### config.mk
export PLATFORM = asap7
export DESIGN_NAME = freq_meter_mc
export DESIGN_NICKNAME = d
export VERILOG_FILES = /design/src/rtl/freq_meter_pkg.sv /design/src/rtl/freq_meter_chan.sv /design/src/rtl/freq_meter_mc.sv
export SDC_FILE = /design/constraint.sdc
export NUM_CORES = 1
export LEC_CHECK = 0
export ABC_AREA = 1
export BUFFER_PORTS_ARGS = -buffer_cell BUFx2_ASAP7_75t_R
export CORE_MARGIN = 1.2
export CORE_UTILIZATION = 45
export CORNER = WC
export CTS_BUF_LIST = BUFx4_ASAP7_75t_R
export CTS_CLUSTER_SIZE = 30
export DETAILED_ROUTE_END_ITERATION = 8
export GPL_TIMING_DRIVEN = 0
export PLACE_DENSITY = 0.75
export SETUP_SLACK_MARGIN = 40.0
export SLEW_MARGIN = 20
export SYNTH_ARGS = -nofsm -noshare
export SYNTH_HDL_FRONTEND = slang
export SYNTH_SLANG_ARGS = --single-unit
### constraint.sdc
# times in ps, capacitances in fF
create_clock -name Clk -period 450 [get_ports Clk]
set_input_delay 135 -clock Clk [delete_from_list [all_inputs] [get_ports Clk]]
set_output_delay 135 -clock Clk [all_outputs]
set_load 2 [all_outputs]
### src/rtl/freq_meter_pkg.sv
// Shared types and default widths for the multi-channel frequency meter.
package freq_meter_pkg;

    localparam int unsigned CH_DEF   = 4;
    localparam int unsigned CW_DEF   = 32;
    localparam int unsigned GW_DEF   = 27;
    localparam int unsigned SYNC_DEF = 2;

    typedef enum logic [1:0] {
        ST_IDLE  = 2'd0,
        ST_GATE  = 2'd1,
        ST_LATCH = 2'd2
    } state_e;

endpackage

### src/rtl/freq_meter_chan.sv
// One measurement channel: input synchronizer, rising-edge detect and a
// saturating edge counter with a sticky overflow bit.
module freq_meter_chan
    import freq_meter_pkg::*;
#(
    parameter int unsigned CW          = CW_DEF,
    parameter int unsigned SYNC_STAGES = SYNC_DEF
) (
    input  logic          Clk,
    input  logic          Rst,
    input  logic          Fx,
    input  logic          clr,
    input  logic          en,
    output logic [CW-1:0] count,
    output logic          ovf
);

    logic [SYNC_STAGES-1:0] sync_q, sync_d;
    logic                   prev_q, prev_d;
    logic [CW-1:0]          count_q, count_d;
    logic                   ovf_q, ovf_d;
    logic                   rise_c;

    assign rise_c = sync_q[SYNC_STAGES-1] & ~prev_q;

    always_comb begin
        sync_d  = {sync_q[SYNC_STAGES-2:0], Fx};
        prev_d  = sync_q[SYNC_STAGES-1];
        count_d = count_q;
        ovf_d   = ovf_q;
        if (clr) begin
            count_d = '0;
            ovf_d   = 1'b0;
        end else if (en && rise_c) begin
            // Saturate instead of wrapping; the lost edge marks the overflow.
            if (&count_q) begin
                ovf_d = 1'b1;
            end else begin
                count_d = count_q + CW'(1);
            end
        end
    end

    always_ff @(posedge Clk) begin
        if (Rst) begin
            sync_q  <= '0;
            prev_q  <= 1'b0;
            count_q <= '0;
            ovf_q   <= 1'b0;
        end else begin
            sync_q  <= sync_d;
            prev_q  <= prev_d;
            count_q <= count_d;
            ovf_q   <= ovf_d;
        end
    end

    assign count = count_q;
    assign ovf   = ovf_q;

endmodule

### src/rtl/freq_meter_mc.sv
// Multi-channel gate-and-count frequency meter: shared gate timer and FSM,
// per-channel counters, and a simultaneous latch of all results per window.
module freq_meter_mc
    import freq_meter_pkg::*;
#(
    parameter int unsigned CH          = CH_DEF,
    parameter int unsigned CW          = CW_DEF,
    parameter int unsigned GW          = GW_DEF,
    parameter int unsigned SYNC_STAGES = SYNC_DEF
) (
    input  logic             Clk,
    input  logic             Rst,
    input  logic [CH-1:0]    Fxin,
    input  logic             Enable,
    input  logic [GW-1:0]    Gate_Len,
    output logic [CH*CW-1:0] Frequency,
    output logic [CH-1:0]    Overflow,
    output logic             Valid,
    output logic             Gate_Active
);

    state_e             state_q, state_d;
    logic [GW-1:0]      timer_q, timer_d;
    logic [CH*CW-1:0]   freq_q, freq_d;
    logic [CH-1:0]      ovf_q, ovf_d;
    logic               valid_q, valid_d;
    logic               gate_active_q, gate_active_d;

    logic [CH*CW-1:0]   cnt_all;
    logic [CH-1:0]      cnt_ovf;
    logic               chan_en;
    logic               chan_clr;

    // Counters run only inside an enabled gate; any other cycle clears them.
    assign chan_en  = (state_q == ST_GATE);
    assign chan_clr = (state_q != ST_GATE) || !Enable;

    for (genvar i = 0; i < CH; i++) begin : g_chan
        freq_meter_chan #(
            .CW          (CW),
            .SYNC_STAGES (SYNC_STAGES)
        ) u_chan (
            .Clk   (Clk),
            .Rst   (Rst),
            .Fx    (Fxin[i]),
            .clr   (chan_clr),
            .en    (chan_en),
            .count (cnt_all[i*CW +: CW]),
            .ovf   (cnt_ovf[i])
        );
    end

    always_comb begin
        state_d  = state_q;
        timer_d  = timer_q;
        freq_d   = freq_q;
        ovf_d    = ovf_q;
        valid_d  = 1'b0;
        case (state_q)
            ST_IDLE: begin
                if (Enable) begin
                    timer_d = Gate_Len;
                    state_d = ST_GATE;
                end
            end
            ST_GATE: begin
                // Dropping Enable abandons the window without touching results.
                if (!Enable) begin
                    state_d = ST_IDLE;
                end else if (timer_q == '0) begin
                    state_d = ST_LATCH;
                end else begin
                    timer_d = timer_q - GW'(1);
                end
            end
            ST_LATCH: begin
                freq_d  = cnt_all;
                ovf_d   = cnt_ovf;
                valid_d = 1'b1;
                if (Enable) begin
                    timer_d = Gate_Len;
                    state_d = ST_GATE;
                end else begin
                    state_d = ST_IDLE;
                end
            end
            default: state_d = ST_IDLE;
        endcase
        gate_active_d = (state_d == ST_GATE);
    end

    always_ff @(posedge Clk) begin
        if (Rst) begin
            state_q       <= ST_IDLE;
            timer_q       <= '0;
            freq_q        <= '0;
            ovf_q         <= '0;
            valid_q       <= 1'b0;
            gate_active_q <= 1'b0;
        end else begin
            state_q       <= state_d;
            timer_q       <= timer_d;
            freq_q        <= freq_d;
            ovf_q         <= ovf_d;
            valid_q       <= valid_d;
            gate_active_q <= gate_active_d;
        end
    end

    assign Frequency   = freq_q;
    assign Overflow    = ovf_q;
    assign Valid       = valid_q;
    assign Gate_Active = gate_active_q;

endmodule
======== Word level (Yosys, flattened, before mapping) ========
Cells that the tools add are included.
word-level totals
  register bits ........................... 307
  input bits .............................. 34
  output and inout port bits .............. 134
  logic and storage cells ................. 80
cells by class
  $add $sub $neg .......................... 5
  eq/ne operators ......................... 7
  mux-type cells .......................... 10
  bitwise gates (word level) .............. 12
  reduce and logical (&&, ||, !) cells .... 24
operator list
  operator               number
  $reduce_and 33->1      4
  $add 32x1->32 const B  4
  $reduce_and 32->1      4
  $mux 27                3
  $pmux 27 s2            1
  $logic_not 27->1       1
  $sub 27x1->27 const B  1
  $not 1->1              8
  $reduce_and 2->1       4
  $mux 2                 3
  $pmux 2 s3             1
  $and 1x1->1            4
  $eq 2x1->1 const B     2
  $logic_and 1x1->1      4
  $ne 2x1->1 const B     2
  $ne 2x2->1 const B     2
  $reduce_and 4->1       1
  $reduce_or 2->1        2
  $eq 2x2->1 const B     1
  $logic_not 2->1        1
  $mux 1                 2
  $reduce_bool 2->1      1
  $logic_not 1->1        1
  $logic_or 1x1->1       1

======== Longest topological paths before layout ========
Gate-level depths: netlist of run 1.
  word-level depth ........................ 5
  mapped depth ............................ 12
  depth with buffers taken out ............ 11

======== Cells and area by module ========
Synthesis of run 1 repeated with hierarchy kept, for this count alone.
unflattened totals
  cell total of the unflattened synthesis .. 2522
  area total of the unflattened synthesis .. 289.384 um^2
modules (own cells, without submodules)
  module           times used  cells an instance  area each (um^2)  seq. area each (um^2)
  freq_meter_chan  4           362                41.188            10.498
  freq_meter_mc    1           1074               124.630           47.239

======== Least setup slack after synthesis of run 1 ========
No wires, ideal clock.
  path kind ............................... flip-flop to flip-flop
  from .................................... reg timer_q[0]
  to ...................................... reg timer_q[21]
  library setup time ...................... 30.0 ps
  arrival time ............................ 473.2 ps
  required time ........................... 420.0 ps
  setup slack ............................. -53.2 ps
  cell stages (with the launch flop) ...... 11
  buffers on the path ..................... 1
  clock period less this slack ............ 503.2 ps
  cells stage by stage .................... DFFHQNx1 -> NAND2x2 -> NOR2x2 -> NAND2x2 -> NOR2x2 -> NAND3x2 -> OAI21x1 -> NAND2x2 -> BUFx12f -> NAND2x1 -> AOI21x1
on the way
  word-level cells in the longest chain between the ends .. 4
  elaborated cells on any way between the ends .. 7
  classes of those cells .................. add/sub: 1; eq/ne: 1; mux: 3; reduce/logical: 2
ends and longest elaborated chain
  what                      line                  RTL
  start: declaration        freq_meter_mc.sv:23   logic [GW-1:0] timer_q, timer_d;
  start signal: assignment  freq_meter_mc.sv:102  timer_q <= timer_d;
  $sub 27x1->27             freq_meter_mc.sv:73   timer_d = timer_q - GW'(1);
  $mux 27                   freq_meter_mc.sv:70   end else if (timer_q == '0) begin
  $mux 27                   freq_meter_mc.sv:68   if (!Enable) begin
  $pmux 27 s2               freq_meter_mc.sv:59   case (state_q)
Several ways; a longest one is shown, not always the timed one. The select of a mux whose other input is x is not followed.
A chain may end at the register's enable or synchronous reset.

======== Worst setup path in the final report of run 1 ========
  from .................................... reg g_chan[0].u_chan.count_q[13]
  to ...................................... reg g_chan[0].u_chan.count_q[5]
on the way
  word-level cells in the longest chain between the ends .. 3
ends and longest elaborated chain
  what                        line                   RTL
  start: declaration          freq_meter_chan.sv:20  logic [CW-1:0] count_q, count_d;
  start signal: assignment    freq_meter_chan.sv:53  count_q <= count_d;
  $reduce_and 32->1           freq_meter_chan.sv:36  if (&count_q) begin
  $not 1->1 (no line)         --
  $reduce_and 2->1 (no line)  --
Every way passes these cells.

==> flow_summary.ini, run 1 <==
[outcome]
status = finished, violations left
violations = negative setup slack

[logic_synthesis]
avgSynthCellArea_um2 = 0.119
yosysSeqAreaShare_pct = 35.1
ys_ff_latch = 306
yosys_warnings = 1
syn-cell-area_um2 = 255
synthCells = 2143
syn_nets = 2177
synthDistinctLibCells = 32

[pwr]
p_seq_share_pct = 49.0
p_per_area_nw_per_um2 = 3950
comb_power_share_pct = 12.3
ir_drop_mv = 1.56
p_switching_uw = 331
p_sw_share_pct = 25.0
intPower_uw = 989
p_leak_nw = 5330
p_clk_share_pct = 38.7

[final_layout]
diodes = 0
ff_latch_area_um2 = 89.2
multi_input_area_um2 = 143
final_cell_mix = 465 x BUFx2, 306 x DFFHQNx1, 302 x INVx1
finalNonFillerCells = 2951
design_area_um2 = 336
syn2layout_area_growth_pct = 31.8
final_nets = 2771
layout_commonest_cell = BUFx2
nFillCells = 2682
drive_above_1_share_pct = 48.3

[grt]
grt_pass1_vias = 18000
grt_overflow = 0
grt_util_all_layers_pct = 9.99
grt_pass1_wl_um = 8910
grt_max_degree = 14

[placed_design]
gp_congestion = 0.570
dp_hpwl_um = 3960
postPlaceCellArea_um2 = 277
placed_cells = 2483
portBuffers = 166

[routing]
drt_iter0_drc = 290
wl_m3_um = 2940
wire_per_inst_um = 1.99
drt-pass1-iter-count = 4
m2_length_um = 2240
drt-vias-per-instance = 6.50
drcViolationCount = 0
ant_nets = 0
m4_length_um = 528
wirelength_um = 5870
via_count = 19200

[timing]
period_share_pct = 100
fin_ws_ps = -0.606
grt_setup_unrepaired = true
layout_min_cycle_time_ps = 451
fin_skew_ps = 12.1
timing.fmax_ghz = 2.22
setup_viol = 1
worst_hold_slack_ps = 32.0
hold_violations = 0
tightest_slew_ps = 155
slew_headroom_pct = 51.6
drv_slew = 0

[clocking]
htreeDepth = 2
numCtsBuffers = 56
cts_tree = done
clock-sinks = 306
clkTransAtPathRegs_ps = 28
clk_latency_ps = 151
cts_max_path_buffers = 3
cts-root-buf = BUFx4

[worst_setup_path]
crit_arrival_ps = 592
startpoint_type = flop
end_kind = flop
required_ps = 591
critical_path_class = reg2reg
crit_fanout = 4

[hold_path]
holdCritPathClass = in2reg

[floorplanning]
core-area_um2 = 557
ioPinCount = 168
fp-row-count = 87
dieArea_um2 = 685
die_w_um = 26.2
start_util_pct = 45.7
die_height_um = 26.2

[job]
maxCapViolations = 0
==> repair_timing <==
item                                    4_1_cts  5_1_grt
setup buffers                               209      128
resized for setup                           285      283
endpoints found under the setup margin      419      419
endpoints found under the hold margin         1        4
cloned                                       17       11
pin swaps                                    91       92
hold buffers                                  1        4
==> stage by stage <==
| step | TNS, ps | setup WS, ps | utilization [%] | total power [mW] |
|---|---|---|---|---|
| after floorplan | -2618 | -53.2 | - | 0.779 |
| after global placement | -13175 | -105 | 49.7 | 0.797 |
| after global routing | -949 | -19.4 | 60.2 | 1.37 |
| final | -0.606 | -0.606 | 60.2 | 1.32 |
| after detailed placement | -13335 | -109 | 49.7 | 0.798 |
| after CTS | 0 | 0.940 | 56.6 | 1.32 |
==> worst max-delay path: stages (launching register included) <==
cell,delay [ps]
DFFHQNx1,86
NOR2x1,29
NAND2x1,31
NOR2x1,22
NAND2x1,33
NOR2x2,28
BUFx3,35
NAND3x1,28
OAI21x1,30
BUFx6f,39
BUFx4f,34
OAI21x1,27
NOR2x2,18
==> cell type report <==
cell class | count | area share [%]
flip-flops and latches | 306 | 26.6
repair buffers | 534 | 14.6
clock buffers | 88 | 2.68
well taps | 174 | 1.51
multi-input cells | 1266 | 42.6
clock inverters | 10 | 0.174
plain buffers | 225 | 7.04
inverters | 347 | 4.80
repair inverters | 1 | 0.0261
==> power by group through the flow <==
stage / sequential [mW] / clock (mW) / combinational [mW]
after floorplan: 0.673 / 0 / 0.106
after global placement: 0.673 / 0 / 0.123
after detailed placement: 0.673 / 0 / 0.125
after CTS: 0.649 / 0.518 / 0.154
after global routing: 0.649 / 0.547 / 0.170
final: 0.649 / 0.512 / 0.163
==> cell families (layout without fill, tap and decap cells) <==
logic type	after synthesis	count (layout)	synth area share, %
and+or+nand+nor	774	775	28.8
AOI/OAI and AO/OA	428	428	19.3
DFF	306	306	35.1
buffers and inverters	572	1205	12.9
xor gates and xnor gates	63	63	3.97
==> path summary, 6_finish.rpt <==
path / start / end / slack (ps) / cells past startpoint
worst max-delay path: g_chan[0].u_chan.count[13] / g_chan[0].u_chan.count[5] / -0.6 / 12
worst min-delay path: Rst / Gate_Active / 32 / 3
worst max register to register: g_chan[0].u_chan.count[13] / g_chan[0].u_chan.count[5] / -0.6 / 12
worst min register to register: g_chan[2].u_chan.sync_q[0] / g_chan[2].u_chan.sync_q[1] / 68 / 1
==> registers in the layout (all words and copies together), names as in the netlist <==
signal / count
Frequency: 128
Gate_Active: 1
Overflow: 4
Valid: 1
g_chan.u_chan.count: 128
g_chan.u_chan.ovf: 4
g_chan.u_chan.prev_q: 4
g_chan.u_chan.sync_q: 8
state_q: 1
timer_q: 27
==> synthesized netlist by cell type (all sizes together) <==
cell      n  area share, %
NAND2   391             14
INV     347            6.0
DFFHQN  306             35
BUF     225            6.9
NOR2    222            7.9
AOI21   148            6.8
OA211   132            6.0
OAI21    98            4.5
XOR2     62            3.9
AND3     45            1.5
AND2     44            1.5
AO21     35            1.2
NAND3    30            2.0
NOR3     17            1.1
OA21     11           0.44
AND4      9           0.36
OR3       8           0.27
OR4       5           0.20
AOI211    3           0.21
OR2       2          0.069
AO31      1          0.092
OR5       1          0.046
XNOR2     1          0.063
==> per-layer routing <==
layer | global-route usage (%) | share of wire, % | up-vias
M6 | 0 | 0 | 0
M5 | 2.02 | 2.6 | 2
M1 | - | - | 7768
M3 | 21.0 | 50 | 870
M4 | 2.81 | 9.0 | 180
M7 | 0 | 0 | -
M2 | 22.5 | 38 | 10400
Power figures use the tool's default switching activity.
==> run 2: changes to the inputs <==
--- a/config.mk
+++ b/config.mk
@@ -5,16 +5,15 @@
 export SDC_FILE = /design/constraint.sdc
 export NUM_CORES = 1
 export LEC_CHECK = 0
-export ABC_AREA = 1
 export BUFFER_PORTS_ARGS = -buffer_cell BUFx2_ASAP7_75t_R
-export CORE_MARGIN = 1.2
+export CORE_MARGIN = 2
 export CORE_UTILIZATION = 45
 export CORNER = WC
 export CTS_BUF_LIST = BUFx4_ASAP7_75t_R
 export CTS_CLUSTER_SIZE = 30
 export DETAILED_ROUTE_END_ITERATION = 8
 export GPL_TIMING_DRIVEN = 0
-export PLACE_DENSITY = 0.75
+export PLACE_DENSITY = 0.76
 export SETUP_SLACK_MARGIN = 40.0
 export SLEW_MARGIN = 20
 export SYNTH_ARGS = -nofsm -noshare
==> flow_summary.ini, run 2 <==
[grt]
grt_pass1_wl_um = 8720
grt_pass1_vias = 16200
grt_util_all_layers_pct = 9.70
grt_max_degree = 14
grt_overflow = 0

[routing]
drt_iter0_drc = 427
via_count = 18300
ant_nets = 0
wire_per_inst_um = 2.37
drcViolationCount = 0
wirelength_um = 5940
drt-pass1-iter-count = 4
drt-vias-per-instance = 7.33

[pwr]
intPower_uw = 949
comb_power_share_pct = 8.4
p_sw_share_pct = 22.8
p_switching_uw = 282
p_clk_share_pct = 39.4
p_leak_nw = 4710
p_per_area_nw_per_um2 = 4320
ir_drop_mv = 1.58
p_seq_share_pct = 52.2

[logic_synthesis]
yosys_warnings = 1
synthDistinctLibCells = 32
synthAdderAreaFrac_pct = 0
synth.area.top_cells = DFFHQNx1 40%, BUFx2 9.8%, OA211x2 9.6%, INVx1 4.3%, OR3x1 4.1%
synthCells = 1791
avgSynthCellArea_um2 = 0.124
synthXorXnorAreaFrac_pct = 0.360
ys_ff_latch = 306
synth.most_common_cell = DFFHQNx1
synth_compound_area_share_pct = 23.9
syn_nets = 1825
async_reset_ff_share_pct = 0
yosysSeqAreaShare_pct = 40.0
yosys-top-cells-count = 306 x DFFHQNx1, 299 x BUFx2, 220 x INVx1, 184 x OA211x2, 104 x OR3x1
synth.top_cell.area_share_pct = 40.0
synth_comb_area_leader = compound AO/OA/AOI/OAI gates
synth_top_area_cell = DFFHQNx1
syn-cell-area_um2 = 223
yosys.area_share.simple_pct = 21.2
yosys_most_used_dff = DFFHQNx1

[clocking]
clkTransAtPathRegs_ps = 29
clock-sinks = 306
htreeDepth = 2
cts-root-buf = BUFx4
cts_tree = done
clk_latency_ps = 155
cts_max_path_buffers = 3
numCtsBuffers = 55
cts.hold.buffers_added = 0

[hold_path]
holdPathStages = 2
holdCritPathClass = in2reg

[worst_setup_path]
crit_arrival_ps = 367
reg2reg_depth = 8
critical_path_class = reg2out
end_kind = output port
crit_fanout = 2
startpoint_type = flop
required_ps = 315

[floorplanning]
die_height_um = 26.3
dieArea_um2 = 689
ioPinCount = 168
core-area_um2 = 485
fp-row-count = 81
die_w_um = 26.3
start_util_pct = 45.9

[timing]
slew_headroom_pct = 66.9
hold_violations = 0
setup_viol = 104
drv_slew = 0
grt_setup_unrepaired = true
layout_min_cycle_time_ps = 502
period_share_pct = 112
timing.fmax_ghz = 1.99
fin_ws_ps = -52.3
worst_hold_slack_ps = 15.1
tightest_slew_ps = 106
fin_skew_ps = 12.7

[placed_design]
gp_congestion = 0.573
portBuffers = 166
postPlaceCellArea_um2 = 244
dp_hpwl_um = 4020
pre_cts_ws_ps = -93.6

[final_layout]
syn2layout_area_growth_pct = 28.3
diodes = 0
drive_above_1_share_pct = 51.0
layout_commonest_cell = BUFx2
final_nets = 2338
final_cell_mix = 462 x BUFx2, 306 x DFFHQNx1, 204 x INVx1
nFillCells = 2298
design_area_um2 = 286

[outcome]
status = finished, violations left
violations = negative setup slack

[job]
maxCapViolations = 0
run 2: cell count changes in the layout (fill, tap and decap cells not counted), moves of 94 or more:
cell and delta:
OR3x1 +94, NAND2x2 -111, AOI21x1 -113, NOR2x1 -136
NAND2x1 -192, INVx1 -98
run 2: final cells by class:
cell class	instances	area, µm²	share of cell area [%]
repair buffers	456	38.9	13.6
plain buffers	308	30.6	10.7
clock buffers	83	8.47	2.96
inverters	220	9.87	3.45
well taps	162	4.72	1.65
multi-input cells	957	104	36.3
clock inverters	7	0.408	0.143
flip-flops and latches	306	89.2	31.2
run 2: per-layer routing:
metal / vias up / wire [µm] / track usage [%]
M4: 180 / 822 / 4.12
M7: - / 0 / 0
M3: 1264 / 2830 / 19.5
M5: 2 / 137 / 1.57
M6: 0 / 2 / 0
M2: 9776 / 2140 / 22.1
M1: 7088 / - / -
run 2: logic make-up after synthesis:
kind of cell / Yosys count
xor+xnor: 5
compound gates: 462
buf+inv: 528
flops: 306
simple gates: 490
run 2: metrics by stage:
stage,setup TNS [ps],instances,util [%],power [mW]
after floorplan,-1710,1791,-,0.730
after global placement,-8619,2119,50.2,0.746
after detailed placement,-8872,2119,50.2,0.747
after CTS,-1363,2383,56.3,1.23
after global routing,-2711,2499,58.9,1.26
final,-1480,2499,58.9,1.24
run 2: final timing paths:
| check | slack [ps] | startpoint | to |
|---|---|---|---|
| hold / removal | 15 | Fxin[3] | g_chan[3].u_chan.sync_q[0] |
| hold reg to reg | 66 | g_chan[0].u_chan.sync_q[0] | g_chan[0].u_chan.sync_q[1] |
| setup reg to reg | -41 | g_chan[0].u_chan.count[8] | g_chan[0].u_chan.count[27] |
| setup / recovery | -52 | Gate_Active | Gate_Active |
run 2: repair_timing:
action / in CTS / in global routing
pin swaps: 65 / 36
endpoints found under the setup margin: 396 / 425
resized for setup: 208 / 167
setup buffers: 161 / 108
gates cloned: 13 / 8
run 2: critical path, cell delays in order, from the launching register on:
cell and delay, ps:
DFFHQNx1 89, INVx2 20, BUFx6f 30, BUFx12f 26
BUFx12f 25, BUFx12f 24
run 2: power groups by stage:
stage	Sequential, mW	Clock [mW]	Combinational (mW)
CTS	0.645	0.487	0.0985
global placement	0.670	0	0.0762
finish	0.645	0.486	0.104
global route	0.645	0.513	0.107
floorplan	0.669	0	0.0610
detailed placement	0.670	0	0.0769
==> run 3: changes to the inputs <==
--- a/config.mk
+++ b/config.mk
@@ -13,7 +13,7 @@
 export CTS_CLUSTER_SIZE = 30
 export DETAILED_ROUTE_END_ITERATION = 8
 export GPL_TIMING_DRIVEN = 0
-export PLACE_DENSITY = 0.76
+export PLACE_DENSITY = 0.73
 export SETUP_SLACK_MARGIN = 40.0
 export SLEW_MARGIN = 20
 export SYNTH_ARGS = -nofsm -noshare
==> constraint.sdc (replaced) <==
# times in ps, capacitances in fF
create_clock -name Clk -period 495 [get_ports Clk]
set_input_delay 148.5 -clock Clk [delete_from_list [all_inputs] [get_ports Clk]]
set_output_delay 148.5 -clock Clk [all_outputs]
set_load 2 [all_outputs]
==> flow_summary.ini, run 3 (synthesized netlist as in run 2, its figures left out) <==
[outcome]
status = finished, violations left
violations = negative setup slack

[routing]
drcViolationCount = 0
ant_nets = 0
wire_per_inst_um = 2.37
wirelength_um = 5800
drt-vias-per-instance = 7.40
via_count = 18100
drt-pass1-iter-count = 4
drt_iter0_drc = 452

[pwr]
comb_power_share_pct = 8.0
p_sw_share_pct = 23.3
p_seq_share_pct = 52.1
p_switching_uw = 262
p_per_area_nw_per_um2 = 4060
p_clk_share_pct = 39.9
intPower_uw = 859
p_leak_nw = 4340
ir_drop_mv = 1.41

[final_layout]
nFillCells = 2411
layout_commonest_cell = BUFx2
final_nets = 2284
finalNonFillerCells = 2452
drive_above_1_share_pct = 50.1
syn2layout_area_growth_pct = 24.3
final_cell_mix = 507 x BUFx2, 306 x DFFHQNx1, 192 x INVx1
diodes = 0

[timing]
hold_violations = 0
tns_ps = -100
layout_min_cycle_time_ps = 514
fin_skew_ps = 12.0
slew_headroom_pct = 59.2
tightest_slew_ps = 130
period_share_pct = 104
fin_ws_ps = -19.3
drv_slew = 0
timing.fmax_ghz = 1.94
worst_hold_slack_ps = 31.0
grt_setup_unrepaired = true
setup_viol = 11

[worst_setup_path]
crit_arrival_ps = 366
reg2reg_from = Gate_Active
startpoint_type = flop
required_ps = 347
crit_start = Gate_Active
end_kind = output port
critical_path_class = reg2out
crit_fanout = 2

[clocking]
cts-root-buf = BUFx4
cts_tree = done
clkTransAtPathRegs_ps = 26
clk_latency_ps = 153
clock-sinks = 306
htreeDepth = 2
cts_max_path_buffers = 3
numCtsBuffers = 55

[grt]
grt_overflow = 0
grt_pass1_vias = 16000
grt_util_all_layers_pct = 9.61
grt_max_degree = 14
grt_pass1_wl_um = 8670

[floorplanning]
start_util_pct = 45.9
die_w_um = 26.3
ioPinCount = 168
dieArea_um2 = 689
fp-row-count = 81
core-area_um2 = 485
die_height_um = 26.3

[hold_path]
holdCritPathClass = in2reg
worstHoldStart = Fxin[3]

[placed_design]
dp_hpwl_um = 3980
placed_cells = 2119
portBuffers = 166
gp_congestion = 0.572

[job]
maxCapViolations = 0
-- run 3: timing repair --
action                     in CTS  in global routing
hold buffers                    0                  0
pin swaps                      70                 38
setup buffers                 149                 75
cloned                          9                  3
gates resized for setup       105                148
setup endpoints to repair     265                298
-- run 3: area by class of cell --
type,count,area [µm²],share of cell area [%]
Clock buffer,82,8.37,3.02
Multi-Input combinational cell,957,103,37.2
Clock inverter,15,0.875,0.316
Inverter,220,10.0,3.62
Buffer,308,27.8,10.0
Tap cell,162,4.72,1.71
Sequential cell,306,89.2,32.2
Timing Repair Buffer,402,32.8,11.8
-- run 3: worst paths after layout --
kind | cells past startpoint | end | slack [ps]
max reg2reg | 8 | g_chan[2].u_chan.count[27] | -18
min reg2reg | 1 | g_chan[2].u_chan.sync_q[1] | 64
max | 5 | Gate_Active | -19
min | 2 | g_chan[3].u_chan.sync_q[0] | 31
-- run 3: metrics by stage --
| stage | cell area, µm² | util, % | worst slack, ps | total power [mW] |
|---|---|---|---|---|
| 2_1_floorplan | 225 | - | -3.60 | 0.663 |
| 3_3_place_gp | 242 | 49.9 | -76.1 | 0.678 |
| 3_5_place_dp | 242 | 49.9 | -85.5 | 0.679 |
| 4_1_cts | 267 | 55.0 | -24.9 | 1.12 |
| 5_1_grt | 277 | 57.0 | -39.4 | 1.15 |
| 6_report | 277 | 57.0 | -19.3 | 1.13 |
-- run 3: power groups by stage --
| stage | clock network (mW) | logic (mW) | registers, mW |
|---|---|---|---|
| 2_1_floorplan | 0 | 0.0551 | 0.608 |
| 3_3_place_gp | 0 | 0.0688 | 0.609 |
| 3_5_place_dp | 0 | 0.0695 | 0.609 |
| 4_1_cts | 0.453 | 0.0842 | 0.587 |
| 5_1_grt | 0.476 | 0.0926 | 0.586 |
| 6_report | 0.449 | 0.0899 | 0.586 |
-- run 3: layer usage --
| layer | GRT usage, % | part of all wire, % | vias to the layer above | routed length, µm |
|---|---|---|---|---|
| M1 | - | - | 6990 | - |
| M2 | 22.3 | 37 | 9742 | 2170 |
| M3 | 19.0 | 47 | 1227 | 2730 |
| M4 | 3.66 | 13 | 177 | 754 |
| M5 | 1.90 | 2.4 | 2 | 139 |
| M6 | 0 | 0.034 | 0 | 2 |
| M7 | 0 | 0 | - | 0 |
-- run 3: critical path, cell delays in order, from the launching register on --
cell and delay (ps):
DFFHQNx1 88, INVx2 21, BUFx6f 30, BUFx12f 25
BUFx12f 25, BUFx12f 24
